File: config.mk
export PLATFORM = asap7
export DESIGN_NAME = sdram_init_responder_flat
export DESIGN_NICKNAME = d
export VERILOG_FILES = /design/src/rtl/sdram_init_responder_if.sv /design/src/rtl/sdram_init_responder.sv /design/src/flat_wrapper.sv
export SDC_FILE = /design/constraint.sdc
export NUM_CORES = 1
export LEC_CHECK = 0
export BUFFER_PORTS_ARGS = -buffer_cell BUFx3_ASAP7_75t_R
export CAP_MARGIN = 20
export CORE_UTILIZATION = 63
export CORNER = TC
export CTS_CLUSTER_DIAMETER = 15
export DETAILED_ROUTE_END_ITERATION = 8
export MAX_ROUTING_LAYER = M5
export PLACE_DENSITY = 0.87
export SLEW_MARGIN = 20
export SYNTH_ARGS = -nofsm -noshare
export SYNTH_HDL_FRONTEND = slang
export SYNTH_SLANG_ARGS = --single-unit
export TNS_END_PERCENT = 30
File: constraint.sdc
# times in ps, capacitances in fF
create_clock -name iclk -period 975 [get_ports iclk]
set_input_delay 97.5 -clock iclk [delete_from_list [all_inputs] [get_ports iclk]]
set_output_delay 97.5 -clock iclk [all_outputs]
set_load 1 [all_outputs]
File: src/rtl/sdram_init_responder_if.sv
// rtl/sdram_init_responder_if.sv - SDRAM command pins and init-status outputs bundle
interface sdram_init_responder_if;
  logic        DRAM_CKE;
  logic        DRAM_CS_N;
  logic        DRAM_RAS_N;
  logic        DRAM_CAS_N;
  logic        DRAM_WE_N;
  logic [1:0]  DRAM_BA;
  logic [12:0] DRAM_ADDR;
  logic        oready;
  logic        oerr;
  logic [2:0]  oerr_code;
  logic [12:0] omode;
  logic [3:0]  orefcnt;

  modport master (
    output DRAM_CKE, DRAM_CS_N, DRAM_RAS_N, DRAM_CAS_N, DRAM_WE_N, DRAM_BA, DRAM_ADDR,
    input  oready, oerr, oerr_code, omode, orefcnt
  );

  modport slave (
    input  DRAM_CKE, DRAM_CS_N, DRAM_RAS_N, DRAM_CAS_N, DRAM_WE_N, DRAM_BA, DRAM_ADDR,
    output oready, oerr, oerr_code, omode, orefcnt
  );
endinterface

File: src/rtl/sdram_init_responder.sv
// rtl/sdram_init_responder.sv - SDRAM power-up/init sequence checker; SDRAM_INIT_MODE_CHECK_EN enables mode-word validation
module sdram_init_responder #(
  parameter int PWRUP_CYC = 20000,
  parameter int NREF      = 8,
  parameter int TRP       = 2,
  parameter int TRFC      = 7,
  parameter int TMRD      = 2
) (
  input logic                  iclk,
  input logic                  ireset,
  sdram_init_responder_if.slave bus
);

  localparam logic [15:0] PWRUP_W = 16'(PWRUP_CYC);
  localparam logic [4:0]  NREF_W  = 5'(NREF);
  localparam logic [7:0]  TRP_W   = 8'(TRP);
  localparam logic [7:0]  TRFC_W  = 8'(TRFC);
  localparam logic [7:0]  TMRD_W  = 8'(TMRD);

  typedef enum logic [3:0] {
    S_PWRUP, S_WAIT_PRE, S_T_RP, S_WAIT_REF, S_T_RFC,
    S_WAIT_MRS, S_T_MRD, S_READY, S_ERROR
  } state_t;

  typedef enum logic [2:0] {CMD_NOP, CMD_PRE, CMD_REF, CMD_LMR, CMD_OTHER} cmd_t;

  state_t      state_q, state_d;
  logic [15:0] pwr_cnt_q, pwr_cnt_d;
  logic [7:0]  gap_q, gap_d;
  logic [3:0]  refcnt_q, refcnt_d;
  logic [12:0] mode_q, mode_d;
  logic [2:0]  err_code_q, err_code_d;

  cmd_t       cmd;
  logic [2:0] rcw;
  logic [3:0] refcnt_inc;
  logic       e1, e2, e3, e4, e5;
  logic [2:0] err_sel;

  assign rcw        = {bus.DRAM_RAS_N, bus.DRAM_CAS_N, bus.DRAM_WE_N};
  assign refcnt_inc = (refcnt_q == 4'hF) ? refcnt_q : refcnt_q + 4'd1;

  always_comb begin
    cmd = CMD_OTHER;
    if (bus.DRAM_CS_N || rcw == 3'b111) begin
      cmd = CMD_NOP;
    end else begin
      case (rcw)
        3'b010:  cmd = CMD_PRE;
        3'b001:  cmd = CMD_REF;
        3'b000:  cmd = CMD_LMR;
        default: cmd = CMD_OTHER;
      endcase
    end
  end

`ifdef SDRAM_INIT_MODE_CHECK_EN
  logic mode_ok;
  always_comb begin
    mode_ok = (bus.DRAM_ADDR[2:0] inside {3'd0, 3'd1, 3'd2, 3'd3, 3'd7})
           && (bus.DRAM_ADDR[6:4] inside {3'd2, 3'd3})
           && (bus.DRAM_ADDR[8:7] == 2'b00);
  end
`endif

  always_comb begin
    state_d    = state_q;
    pwr_cnt_d  = pwr_cnt_q;
    gap_d      = gap_q;
    refcnt_d   = refcnt_q;
    mode_d     = mode_q;
    err_code_d = err_code_q;
    e1 = 1'b0; e2 = 1'b0; e3 = 1'b0; e4 = 1'b0; e5 = 1'b0;
    err_sel = 3'd0;

    case (state_q)
      S_PWRUP: begin
        if (cmd != CMD_NOP) begin
          e1 = 1'b1;
        end else if (!bus.DRAM_CKE) begin
          pwr_cnt_d = 16'd0;
        end else begin
          pwr_cnt_d = pwr_cnt_q + 16'd1;
          if (pwr_cnt_d == PWRUP_W) state_d = S_WAIT_PRE;
        end
      end
      S_WAIT_PRE: begin
        if (cmd == CMD_PRE && bus.DRAM_ADDR[10]) begin
          gap_d   = TRP_W;
          state_d = S_T_RP;
        end else if (cmd == CMD_PRE) begin
          e4 = 1'b1;
        end else if (cmd != CMD_NOP) begin
          e2 = 1'b1;
        end
      end
      S_WAIT_REF: begin
        if (cmd == CMD_REF) begin
          refcnt_d = refcnt_inc;
          gap_d    = TRFC_W;
          state_d  = S_T_RFC;
        end else if (cmd == CMD_PRE && bus.DRAM_ADDR[10] && refcnt_q == 4'd0) begin
          gap_d   = TRP_W;
          state_d = S_T_RP;
        end else if (cmd != CMD_NOP) begin
          e2 = 1'b1;
        end
      end
      S_WAIT_MRS: begin
        if (cmd == CMD_LMR && bus.DRAM_BA == 2'b00) begin
          mode_d  = bus.DRAM_ADDR;
          gap_d   = TMRD_W;
          state_d = S_T_MRD;
`ifdef SDRAM_INIT_MODE_CHECK_EN
          if (!mode_ok) e5 = 1'b1;
`endif
        end else if (cmd == CMD_REF) begin
          refcnt_d = refcnt_inc;
          gap_d    = TRFC_W;
          state_d  = S_T_RFC;
        end else if (cmd != CMD_NOP) begin
          e2 = 1'b1;
        end
      end
      S_T_RP, S_T_RFC, S_T_MRD: begin
        if (cmd != CMD_NOP) begin
          e3 = 1'b1;
        end else begin
          gap_d = gap_q - 8'd1;
          if (gap_d == 8'd0) begin
            if (state_q == S_T_RP)                     state_d = S_WAIT_REF;
            else if (state_q == S_T_MRD)               state_d = S_READY;
            else if ({1'b0, refcnt_q} < NREF_W)        state_d = S_WAIT_REF;
            else                                       state_d = S_WAIT_MRS;
          end
        end
      end
      S_READY: begin
        if (cmd == CMD_LMR) mode_d = bus.DRAM_ADDR;
      end
      default: ;
    endcase

    // Clock-enable must stay high for the whole checked part of the sequence.
    if (!bus.DRAM_CKE && state_q != S_PWRUP && state_q != S_READY && state_q != S_ERROR)
      e2 = 1'b1;

    if (e1)      err_sel = 3'd1;
    else if (e4) err_sel = 3'd4;
    else if (e3) err_sel = 3'd3;
    else if (e2) err_sel = 3'd2;
    else if (e5) err_sel = 3'd5;

    if (err_sel != 3'd0) begin
      state_d    = S_ERROR;
      err_code_d = err_sel;
      pwr_cnt_d  = pwr_cnt_q;
      gap_d      = gap_q;
      refcnt_d   = refcnt_q;
      if (err_sel != 3'd5) mode_d = mode_q;
    end
  end

  always_ff @(posedge iclk or posedge ireset) begin
    if (ireset) begin
      state_q    <= S_PWRUP;
      pwr_cnt_q  <= 16'd0;
      gap_q      <= 8'd0;
      refcnt_q   <= 4'd0;
      mode_q     <= 13'd0;
      err_code_q <= 3'd0;
    end else begin
      state_q    <= state_d;
      pwr_cnt_q  <= pwr_cnt_d;
      gap_q      <= gap_d;
      refcnt_q   <= refcnt_d;
      mode_q     <= mode_d;
      err_code_q <= err_code_d;
    end
  end

  assign bus.oready    = (state_q == S_READY);
  assign bus.oerr      = (state_q == S_ERROR);
  assign bus.oerr_code = err_code_q;
  assign bus.omode     = mode_q;
  assign bus.orefcnt   = refcnt_q;

endmodule

File: src/flat_wrapper.sv
// flat-port wrapper written by rule: the top's interface ports become plain ports
module sdram_init_responder_flat 
#(
  parameter int PWRUP_CYC = 20000,
  parameter int NREF      = 8,
  parameter int TRP       = 2,
  parameter int TRFC      = 7,
  parameter int TMRD      = 2
)
  (iclk, ireset, bus_DRAM_CKE, bus_DRAM_CS_N, bus_DRAM_RAS_N, bus_DRAM_CAS_N, bus_DRAM_WE_N, bus_DRAM_BA, bus_DRAM_ADDR, bus_oready, bus_oerr, bus_oerr_code, bus_omode, bus_orefcnt);
  sdram_init_responder_if bus_i ();
  input logic iclk;
  input logic ireset;
  input wire logic [$bits(bus_i.DRAM_CKE)-1:0] bus_DRAM_CKE;
  input wire logic [$bits(bus_i.DRAM_CS_N)-1:0] bus_DRAM_CS_N;
  input wire logic [$bits(bus_i.DRAM_RAS_N)-1:0] bus_DRAM_RAS_N;
  input wire logic [$bits(bus_i.DRAM_CAS_N)-1:0] bus_DRAM_CAS_N;
  input wire logic [$bits(bus_i.DRAM_WE_N)-1:0] bus_DRAM_WE_N;
  input wire logic [$bits(bus_i.DRAM_BA)-1:0] bus_DRAM_BA;
  input wire logic [$bits(bus_i.DRAM_ADDR)-1:0] bus_DRAM_ADDR;
  output wire logic [$bits(bus_i.oready)-1:0] bus_oready;
  output wire logic [$bits(bus_i.oerr)-1:0] bus_oerr;
  output wire logic [$bits(bus_i.oerr_code)-1:0] bus_oerr_code;
  output wire logic [$bits(bus_i.omode)-1:0] bus_omode;
  output wire logic [$bits(bus_i.orefcnt)-1:0] bus_orefcnt;
  assign bus_i.DRAM_CKE = bus_DRAM_CKE;
  assign bus_i.DRAM_CS_N = bus_DRAM_CS_N;
  assign bus_i.DRAM_RAS_N = bus_DRAM_RAS_N;
  assign bus_i.DRAM_CAS_N = bus_DRAM_CAS_N;
  assign bus_i.DRAM_WE_N = bus_DRAM_WE_N;
  assign bus_i.DRAM_BA = bus_DRAM_BA;
  assign bus_i.DRAM_ADDR = bus_DRAM_ADDR;
  assign bus_oready = bus_i.oready;
  assign bus_oerr = bus_i.oerr;
  assign bus_oerr_code = bus_i.oerr_code;
  assign bus_omode = bus_i.omode;
  assign bus_orefcnt = bus_i.orefcnt;
  sdram_init_responder #(.PWRUP_CYC(PWRUP_CYC), .NREF(NREF), .TRP(TRP), .TRFC(TRFC), .TMRD(TMRD)) u_core (.iclk(iclk), .ireset(ireset), .bus(bus_i));
endmodule
==> impl_summary.txt, run 1 <==
----------------------------------------------------
[Placed design]
  IO buf count ... 43
  Routability congestion estimate ... 0.661
  Post-placement worst setup slack ... 543 ps
  Final HPWL DP ... 597 um

[Finish]
  Area growth from synthesis to layout ... 14.7%
  Antenna Diode Count ... 0
  Number of inserted filler cells in the final layout ... 356
  Area of the multi-input gates ... 22.5 um^2
  Register area ... 18.2 um^2
  Number of nets in the final layout ... 428
  Proportion of layout cells with a drive suffix above 1 ... 30.7%

[Power and ir drop]
  Power per unit of standard cell area ... 3040 nW/um^2
  Worst vdd rail ir drop ... 0.000998 V
  Static Leakage ... 44.1 nW
  Total power of the final layout ... 0.000155 W

[Route]
  DRC violation count after routing ... 0
  Number of DRC markers in iteration 0 ... 108
  Final routed wirelength across all metal layers ... 826 um
  Routed vias/inst ... 6.90
  Average wire per cell in the routed design ... 1.77 um
  Routed via count ... 3,220
  Antenna viol nets, final ... 0
  Number of optimization iterations in the first detailed-route pass ... 4

[Clocking]
  Count of hold-fix buffers inserted at cts ... 0
  Number of setup buffers added after CTS ... 0
  Number of clock sinks ... 48
  Clock-pin slew reported for the worst setup and hold paths after clock tree synthesis ... 48 ps
  Number of gates given a new drive strength after cts ... 0
  Root buf cell ... BUFx2
  TritonCTS clock tree ... done
  Maximum clock path buffer count ... 2
  H-Tree Level Count ... 2
  CTS buffer count ... 5
  Clock insertion delay at the later pin of the skew report ... 59 ps

[Global routing]
  Combined global-route utilization of all metal layers ... 12.0%
  Leftover overflow at the end of global routing ... 0
  Pin count of the biggest net entering global routing ... 49
  Wire length of the first global-routing pass ... 1340 um
  Via count of the first global-routing pass ... 2,894

[Floorplanning]
  Height of the chip ... 10.4 um
  Die outline area ... 109 um^2
  Number of core rows ... 30
  Starting Density ... 65.9%
  Die Width ... 10.4 um
  IO Count ... 44
  Core area ... 67.8 um^2

[Setup path]
  Critical path startpoint ... u_core.state_q[1]
  Critical R2R Launch ... u_core.state_q[1]
  Kind of capture point of the worst setup path ... register
  Worst Path Class, Setup ... reg2reg
  CP max FO ... 26
  CP required ... 1016 ps
  Data arrival time of the critical path ... 484 ps
  Launching element type of the critical path ... register

[STA]
  Number of pins with negative max-slew slack in the final report ... 0
  Unrepaired setup endpoints after global routing ... no
  Max-slew headroom at the worst pin ... 31.7%
  Fmax ... 2.26 GHz
  Fraction of the cycle the final worst path needs ... 45.4%
  Setup TNS ... 0 ps
  Minimum clock period after layout ... 443 ps
  Post-Route Skew ... 7.81 ps
  Worst Slack Setup Final ... 532 ps
  Hold_ws ... 50.0 ps
  Total count of hold-check failures in the final report ... 0
  Slew at the pin closest to its max-slew limit ... 219 ps
  Final setup viols ... 0

[Logic synthesis]
  Post-synthesis async set-or-reset flop share ... 100%
  Syn Std Cell Area ... 44.7 um^2
  Number of warnings printed during yosys synthesis ... 1
  Predominant post-synthesis flop cell ... DFFASRHQNx1
  Number of register bits inferred by synthesis ... 48
  Synthesized area divided by synthesized cell count ... 0.138 um^2
  Count of distinct cell types in the synthesized netlist ... 44
  Syn Inst Count ... 323
  Sequential area share after synthesis ... 40.7%

[Worst hold path]
  Hold Crit Start ... bus_DRAM_ADDR[11]
  Path category of the worst min-delay check ... in2reg

[Outcome]
  Run status ... completed

[Flow run]
  # Max-Cap Violations ... 0

----------------------------------------------------
kinds of logic after synthesis:
group | count (synthesis) | share of synthesized area [%]
XOR/XNOR | 4 | 1.44
AO/OA/AOI/OAI | 108 | 26.9
flip-flops | 48 | 40.7
AND/OR/NAND/NOR | 104 | 22.1
other | 1 | 0.0979
buffers and inverters | 58 | 8.72
path summary, 6_finish.rpt:
path | to | slack, ps | cells after the start
worst max register to register | u_core.bus.omode[8] | 532 | 6
worst min register to register | u_core.gap_q[6] | 62 | 1
max in group asynchronous | u_core.pwr_cnt_q[10] | 847 | 2
worst max-delay path | u_core.bus.omode[8] | 532 | 6
min in group asynchronous | u_core.gap_q[1] | 74 | 2
worst min-delay path | u_core.bus.omode[11] | 50 | 2
synthesized netlist by cell type, types with 6 or more instances:
library cell / n / share of area, %
DFFASRHQNx1: 48 / 41
INVx1: 42 / 4.1
OA21x2: 35 / 8.0
AO21x1: 28 / 5.5
NAND2x1: 24 / 4.7
OR3x1: 18 / 3.5
OAI21x1: 17 / 4.4
AND3x1: 11 / 2.2
AND4x1: 11 / 2.5
NOR2x1: 10 / 2.0
OR2x2: 7 / 1.4
AND2x2: 6 / 1.2
where the power goes:
part	switching, W	internal [W]
registers	0.0000145	0.0000579
clock network	0.0000197	0.0000137
logic	0.0000247	0.0000249
per-layer routing:
layer	track usage (%)	up-vias	wire length, um
M1	-	1244	-
M3	19.0	222	417
M5	1.88	0	17
M6	-	0	0
M4	2.33	29	91
M7	-	-	0
M2	21.5	1725	300
final cells by class:
class                           count  share of cell area [%]
Clock buffer                        7                    1.45
Clock inverter                      1                   0.228
Inverter                           44                    3.93
Multi-Input combinational cell    216                    44.0
Sequential cell                    48                    35.5
Tap cell                           60                    3.42
Tie cell                           48                    4.10
Timing Repair Buffer               43                    7.35
critical path: stages, from the launching register on:
cell	delay [ps]
DFFASRHQNx1	103
INVx1	39
OR4x2	61
OA222x2	40
OAI21x1	21
OR3x1	108
OA21x2	49
placed cells by master, fill, tap and decap left out, types with 2 or more instances in the layout:
| master | netlist | layout |
|---|---|---|
| AND2x2 | 6 | 6 |
| AND2x4 | 2 | 2 |
| AND3x1 | 11 | 11 |
| AND4x1 | 11 | 11 |
| AND4x2 | 2 | 2 |
| AND5x1 | 3 | 3 |
| AO21x1 | 28 | 28 |
| AO21x2 | 2 | 2 |
| AO31x2 | 3 | 3 |
| AO32x1 | 5 | 5 |
| AOI21x1 | 5 | 5 |
| AOI22x1 | 2 | 2 |
| BUFx2 | 4 | 5 |
| BUFx3 | 0 | 43 |
| DFFASRHQNx1 | 48 | 48 |
| INVx1 | 42 | 41 |
| INVx2 | 1 | 2 |
| NAND2x1 | 24 | 24 |
| NOR2x1 | 10 | 10 |
| OA211x2 | 2 | 2 |
| OA21x2 | 35 | 35 |
| OAI21x1 | 17 | 17 |
| OAI22x1 | 3 | 3 |
| OR2x2 | 7 | 7 |
| OR3x1 | 18 | 18 |
| OR4x1 | 5 | 5 |
| TIEHIx1 | 1 | 48 |
| XNOR2x2 | 3 | 3 |
per-stage QoR:
| step | instances | util (%) | instance area (um^2) |
|---|---|---|---|
| 6_report | 467 | 75.5 | 51.2 |
| 5_1_grt | 467 | 75.5 | 51.2 |
| 4_1_cts | 467 | 75.5 | 51.2 |
| 3_5_place_dp | 459 | 74.3 | 50.3 |
| 3_3_place_gp | 459 | 74.3 | 50.3 |
| 2_1_floorplan | 370 | - | 46.7 |
state kept, by name, summed over array words and instances (netlist names):
register,count
u_core.bus.oerr_code,3
u_core.bus.omode,13
u_core.bus.orefcnt,4
u_core.gap_q,8
u_core.pwr_cnt_q,16
u_core.state_q,4
(Power assumes the default switching activity.)
==> inputs of run 2 (changes only) <==
--- a/config.mk
+++ b/config.mk
@@ -7,12 +7,12 @@
 export LEC_CHECK = 0
 export BUFFER_PORTS_ARGS = -buffer_cell BUFx3_ASAP7_75t_R
 export CAP_MARGIN = 20
-export CORE_UTILIZATION = 63
+export CORE_UTILIZATION = 53
 export CORNER = TC
 export CTS_CLUSTER_DIAMETER = 15
 export DETAILED_ROUTE_END_ITERATION = 8
 export MAX_ROUTING_LAYER = M5
-export PLACE_DENSITY = 0.87
+export PLACE_DENSITY = 0.78
 export SLEW_MARGIN = 20
 export SYNTH_ARGS = -nofsm -noshare
 export SYNTH_HDL_FRONTEND = slang
==> constraint.sdc (replaced) <==
# times in ps, capacitances in fF
create_clock -name iclk -period 365 [get_ports iclk]
set_input_delay 36.5 -clock iclk [delete_from_list [all_inputs] [get_ports iclk]]
set_output_delay 36.5 -clock iclk [all_outputs]
set_load 1 [all_outputs]
==> run 2 against run 1 <==
Sequential power increased to 2.5 times the previous value. Critical endpoint is now u_core.bus.omode[4]. Total power grew to 2.6 times the previous value. Critical path depth increased by 2. Combinational power rose to 3.1 times the previous value. Largest cell class unchanged. Design area grew 4.1%. Worst hold slack worse by 45 ps. First-iteration DRC count decreased by 43%. Flip-flop and latch count unchanged. Non-clock buffer count grew 26. Register-to-register slack worse by 510 ps. Utilization down 10 points.
==> impl_summary.txt, run 2 (synthesis results as in run 1) <==
----------------------------------------------------
[Global routing]
  Wire length of the first global-routing pass ... 1360 um (was 1340 um)
  Leftover overflow at the end of global routing ... 0 (unchanged)
  Combined global-route utilization of all metal layers ... 10.6% (was 12.0%)
  Via count of the first global-routing pass ... 3,047 (was 2,894)
  Pin count of the biggest net entering global routing ... 49 (unchanged)

[STA]
  Max-slew headroom at the worst pin ... 34.6% (was 31.7%)
  Post-Route Skew ... 7.36 ps (was 7.81 ps)
  Number of pins with negative max-slew slack in the final report ... 0 (unchanged)
  Worst Slack Setup Final ... 18.0 ps (was 532 ps)
  Total count of hold-check failures in the final report ... 0 (unchanged)
  Setup TNS ... 0 ps (unchanged)
  Fraction of the cycle the final worst path needs ... 95.1% (was 45.4%)
  Final setup viols ... 0 (unchanged)
  Minimum clock period after layout ... 347 ps (was 443 ps)
  Unrepaired setup endpoints after global routing ... no (unchanged)
  Slew at the pin closest to its max-slew limit ... 209 ps (was 219 ps)
  Fmax ... 2.88 GHz (was 2.26 GHz)

[Clocking]
  Clock insertion delay at the later pin of the skew report ... 60 ps (was 59 ps)
  Number of setup buffers added after CTS ... 0 (unchanged)
  Clock-pin slew reported for the worst setup and hold paths after clock tree synthesis ... 49 ps (was 48 ps)
  Number of gates given a new drive strength after cts ... 0 (unchanged)
  Number of clock sinks ... 48 (unchanged)
  TritonCTS clock tree ... done (unchanged)
  Maximum clock path buffer count ... 2 (unchanged)
  CTS buffer count ... 5 (unchanged)
  H-Tree Level Count ... 2 (unchanged)
  Root buf cell ... BUFx2 (unchanged)

[Finish]
  Antenna Diode Count ... 0 (unchanged)
  Final core utilization ... 65.5% (was 75.5%)
  Post-layout instance count excluding filler cells ... 499 (was 467)
  Register bank with the most flops ... u_core.pwr_cnt_q (unchanged)
  Most frequent cells in the layout ... BUFx3, DFFASRHQNx1, TIEHIx1, INVx1, OA21x2 (was DFFASRHQNx1, TIEHIx1, BUFx3, INVx1, OA21x2)
  Proportion of layout cells with a drive suffix above 1 ... 34.9% (was 30.7%)
  Number of nets in the final layout ... 454 (was 428)
  Most frequent standard cell in the layout excluding fill and tap cells ... BUFx3
  Number of inserted filler cells in the final layout ... 455 (was 356)
  Number of flip-flops in the largest register ... 16 (unchanged)
  Area growth from synthesis to layout ... 19.3% (was 14.7%)

[Placed design]
  Number of instances in the placed design ... 477 (was 459)
  Post-placement worst setup slack ... 26.1 ps (was 543 ps)
  IO buf count ... 43 (unchanged)
  Final HPWL DP ... 614 um (was 597 um)
  Routability congestion estimate ... 0.662 (was 0.661)

[Floorplanning]
  Number of core rows ... 33 (was 30)
  Die outline area ... 125 um^2 (was 109 um^2)
  Height of the chip ... 11.2 um (was 10.4 um)
  Die Width ... 11.2 um (was 10.4 um)
  IO Count ... 44 (unchanged)
  Starting Density ... 54.9% (was 65.9%)
  Core area ... 81.3 um^2 (was 67.8 um^2)

[Route]
  Antenna viol nets, final ... 0 (unchanged)
  DRC violation count after routing ... 0 (unchanged)
  Final routed wirelength across all metal layers ... 828 um (was 826 um)
  Average wire per cell in the routed design ... 1.66 um (was 1.77 um)
  Number of optimization iterations in the first detailed-route pass ... 4 (unchanged)
  Number of DRC markers in iteration 0 ... 62 (was 108)
  Routed via count ... 3,323 (was 3,220)
  Routed vias/inst ... 6.66 (was 6.90)

[Setup path]
  Data arrival time of the critical path ... 392 ps (was 484 ps)
  CP max FO ... 26 (unchanged)
  Worst Path Class, Setup ... reg2reg (unchanged)
  Kind of capture point of the worst setup path ... register (unchanged)
  Launching element type of the critical path ... register (unchanged)
  CP required ... 410 ps (was 1016 ps)

[Power and ir drop]
  Total power of the final layout ... 0.000408 W (was 0.000155 W)
  Worst vdd rail ir drop ... 0.00240 V (was 0.000998 V)
  Static Leakage ... 46.9 nW (was 44.1 nW)
  Power per unit of standard cell area ... 7660 nW/um^2 (was 3040 nW/um^2)

[Outcome]
  Run status ... completed (unchanged)

[Flow run]
  # Max-Cap Violations ... 0 (unchanged)

[Worst hold path]
  Path category of the worst min-delay check ... in2reg (unchanged)

----------------------------------------------------
## run 2: layout make-up
type                       count  area [um^2]  share of cell area [%]
multi-input combinational    216         22.5                    42.3
inverter                      44         2.01                    3.78
timing repair buffer          69         5.89                    11.1
tap                           66         1.92                    3.61
tie                           48         2.10                    3.94
sequential                    48         18.2                    34.1
clock inverter                 3        0.277                   0.520
clock buffer                   5        0.365                   0.684
## run 2: power by group
| group | internal [W] | leakage, nW | switching, W | total, W |
|---|---|---|---|---|
| Combinational | 0.0000751 | 37.1 | 0.0000775 | 0.000153 |
| Clock | 0.0000190 | 0.674 | 0.0000544 | 0.0000734 |
| Sequential | 0.000154 | 9.20 | 0.0000277 | 0.000182 |
## run 2: critical path, stage by stage, from the launching register on
cell	delay, ps
DFFASRHQNx1	100
NAND2x1	27
OR3x1	34
OA222x2	42
OAI21x1	17
OR3x1	35
BUFx6f	28
NAND2x1	19
OA21x2	23
## run 2: metrics by stage
step	instance area [um^2]	hold WS, ps
2_1_floorplan	46.7	47.2
3_3_place_gp	51.6	62.4
3_5_place_dp	51.6	62.6
4_1_cts	53.2	3.97
5_1_grt	53.3	0.350
6_report	53.3	5.10
## run 2: repair_timing
| item | CTS | global route |
|---|---|---|
| hold endpoints to repair | 13 | 1 |
| endpoints found under the setup margin | 0 | 0 |
| hold buffers | 13 | 1 |
## run 2: path summary, 6_finish.rpt
| kind | startpoint | end | slack, ps | depth (start not counted) |
|---|---|---|---|---|
| max in group asynchronous | ireset | u_core.pwr_cnt_q[15] | 302 | 2 |
| worst max register to register | u_core.state_q[3] | u_core.bus.omode[4] | 18 | 8 |
| worst min-delay path | bus_DRAM_ADDR[1] | u_core.bus.omode[1] | 5 | 3 |
| worst max-delay path | u_core.state_q[3] | u_core.bus.omode[4] | 18 | 8 |
| worst min register to register | u_core.gap_q[6] | u_core.gap_q[6] | 62 | 1 |
| min in group asynchronous | ireset | u_core.bus.omode[5] | 13 | 2 |
## run 2: routing by layer
| layer | up-vias | global-route usage (%) | routed length, um |
|---|---|---|---|
| M2 | 1825 | 18.2 | 305 |
| M6 | 0 | - | 0 |
| M1 | 1296 | - | - |
| M4 | 21 | 2.05 | 77 |
| M3 | 181 | 17.6 | 425 |
| M7 | - | - | 0 |
| M5 | 0 | 1.65 | 19 |
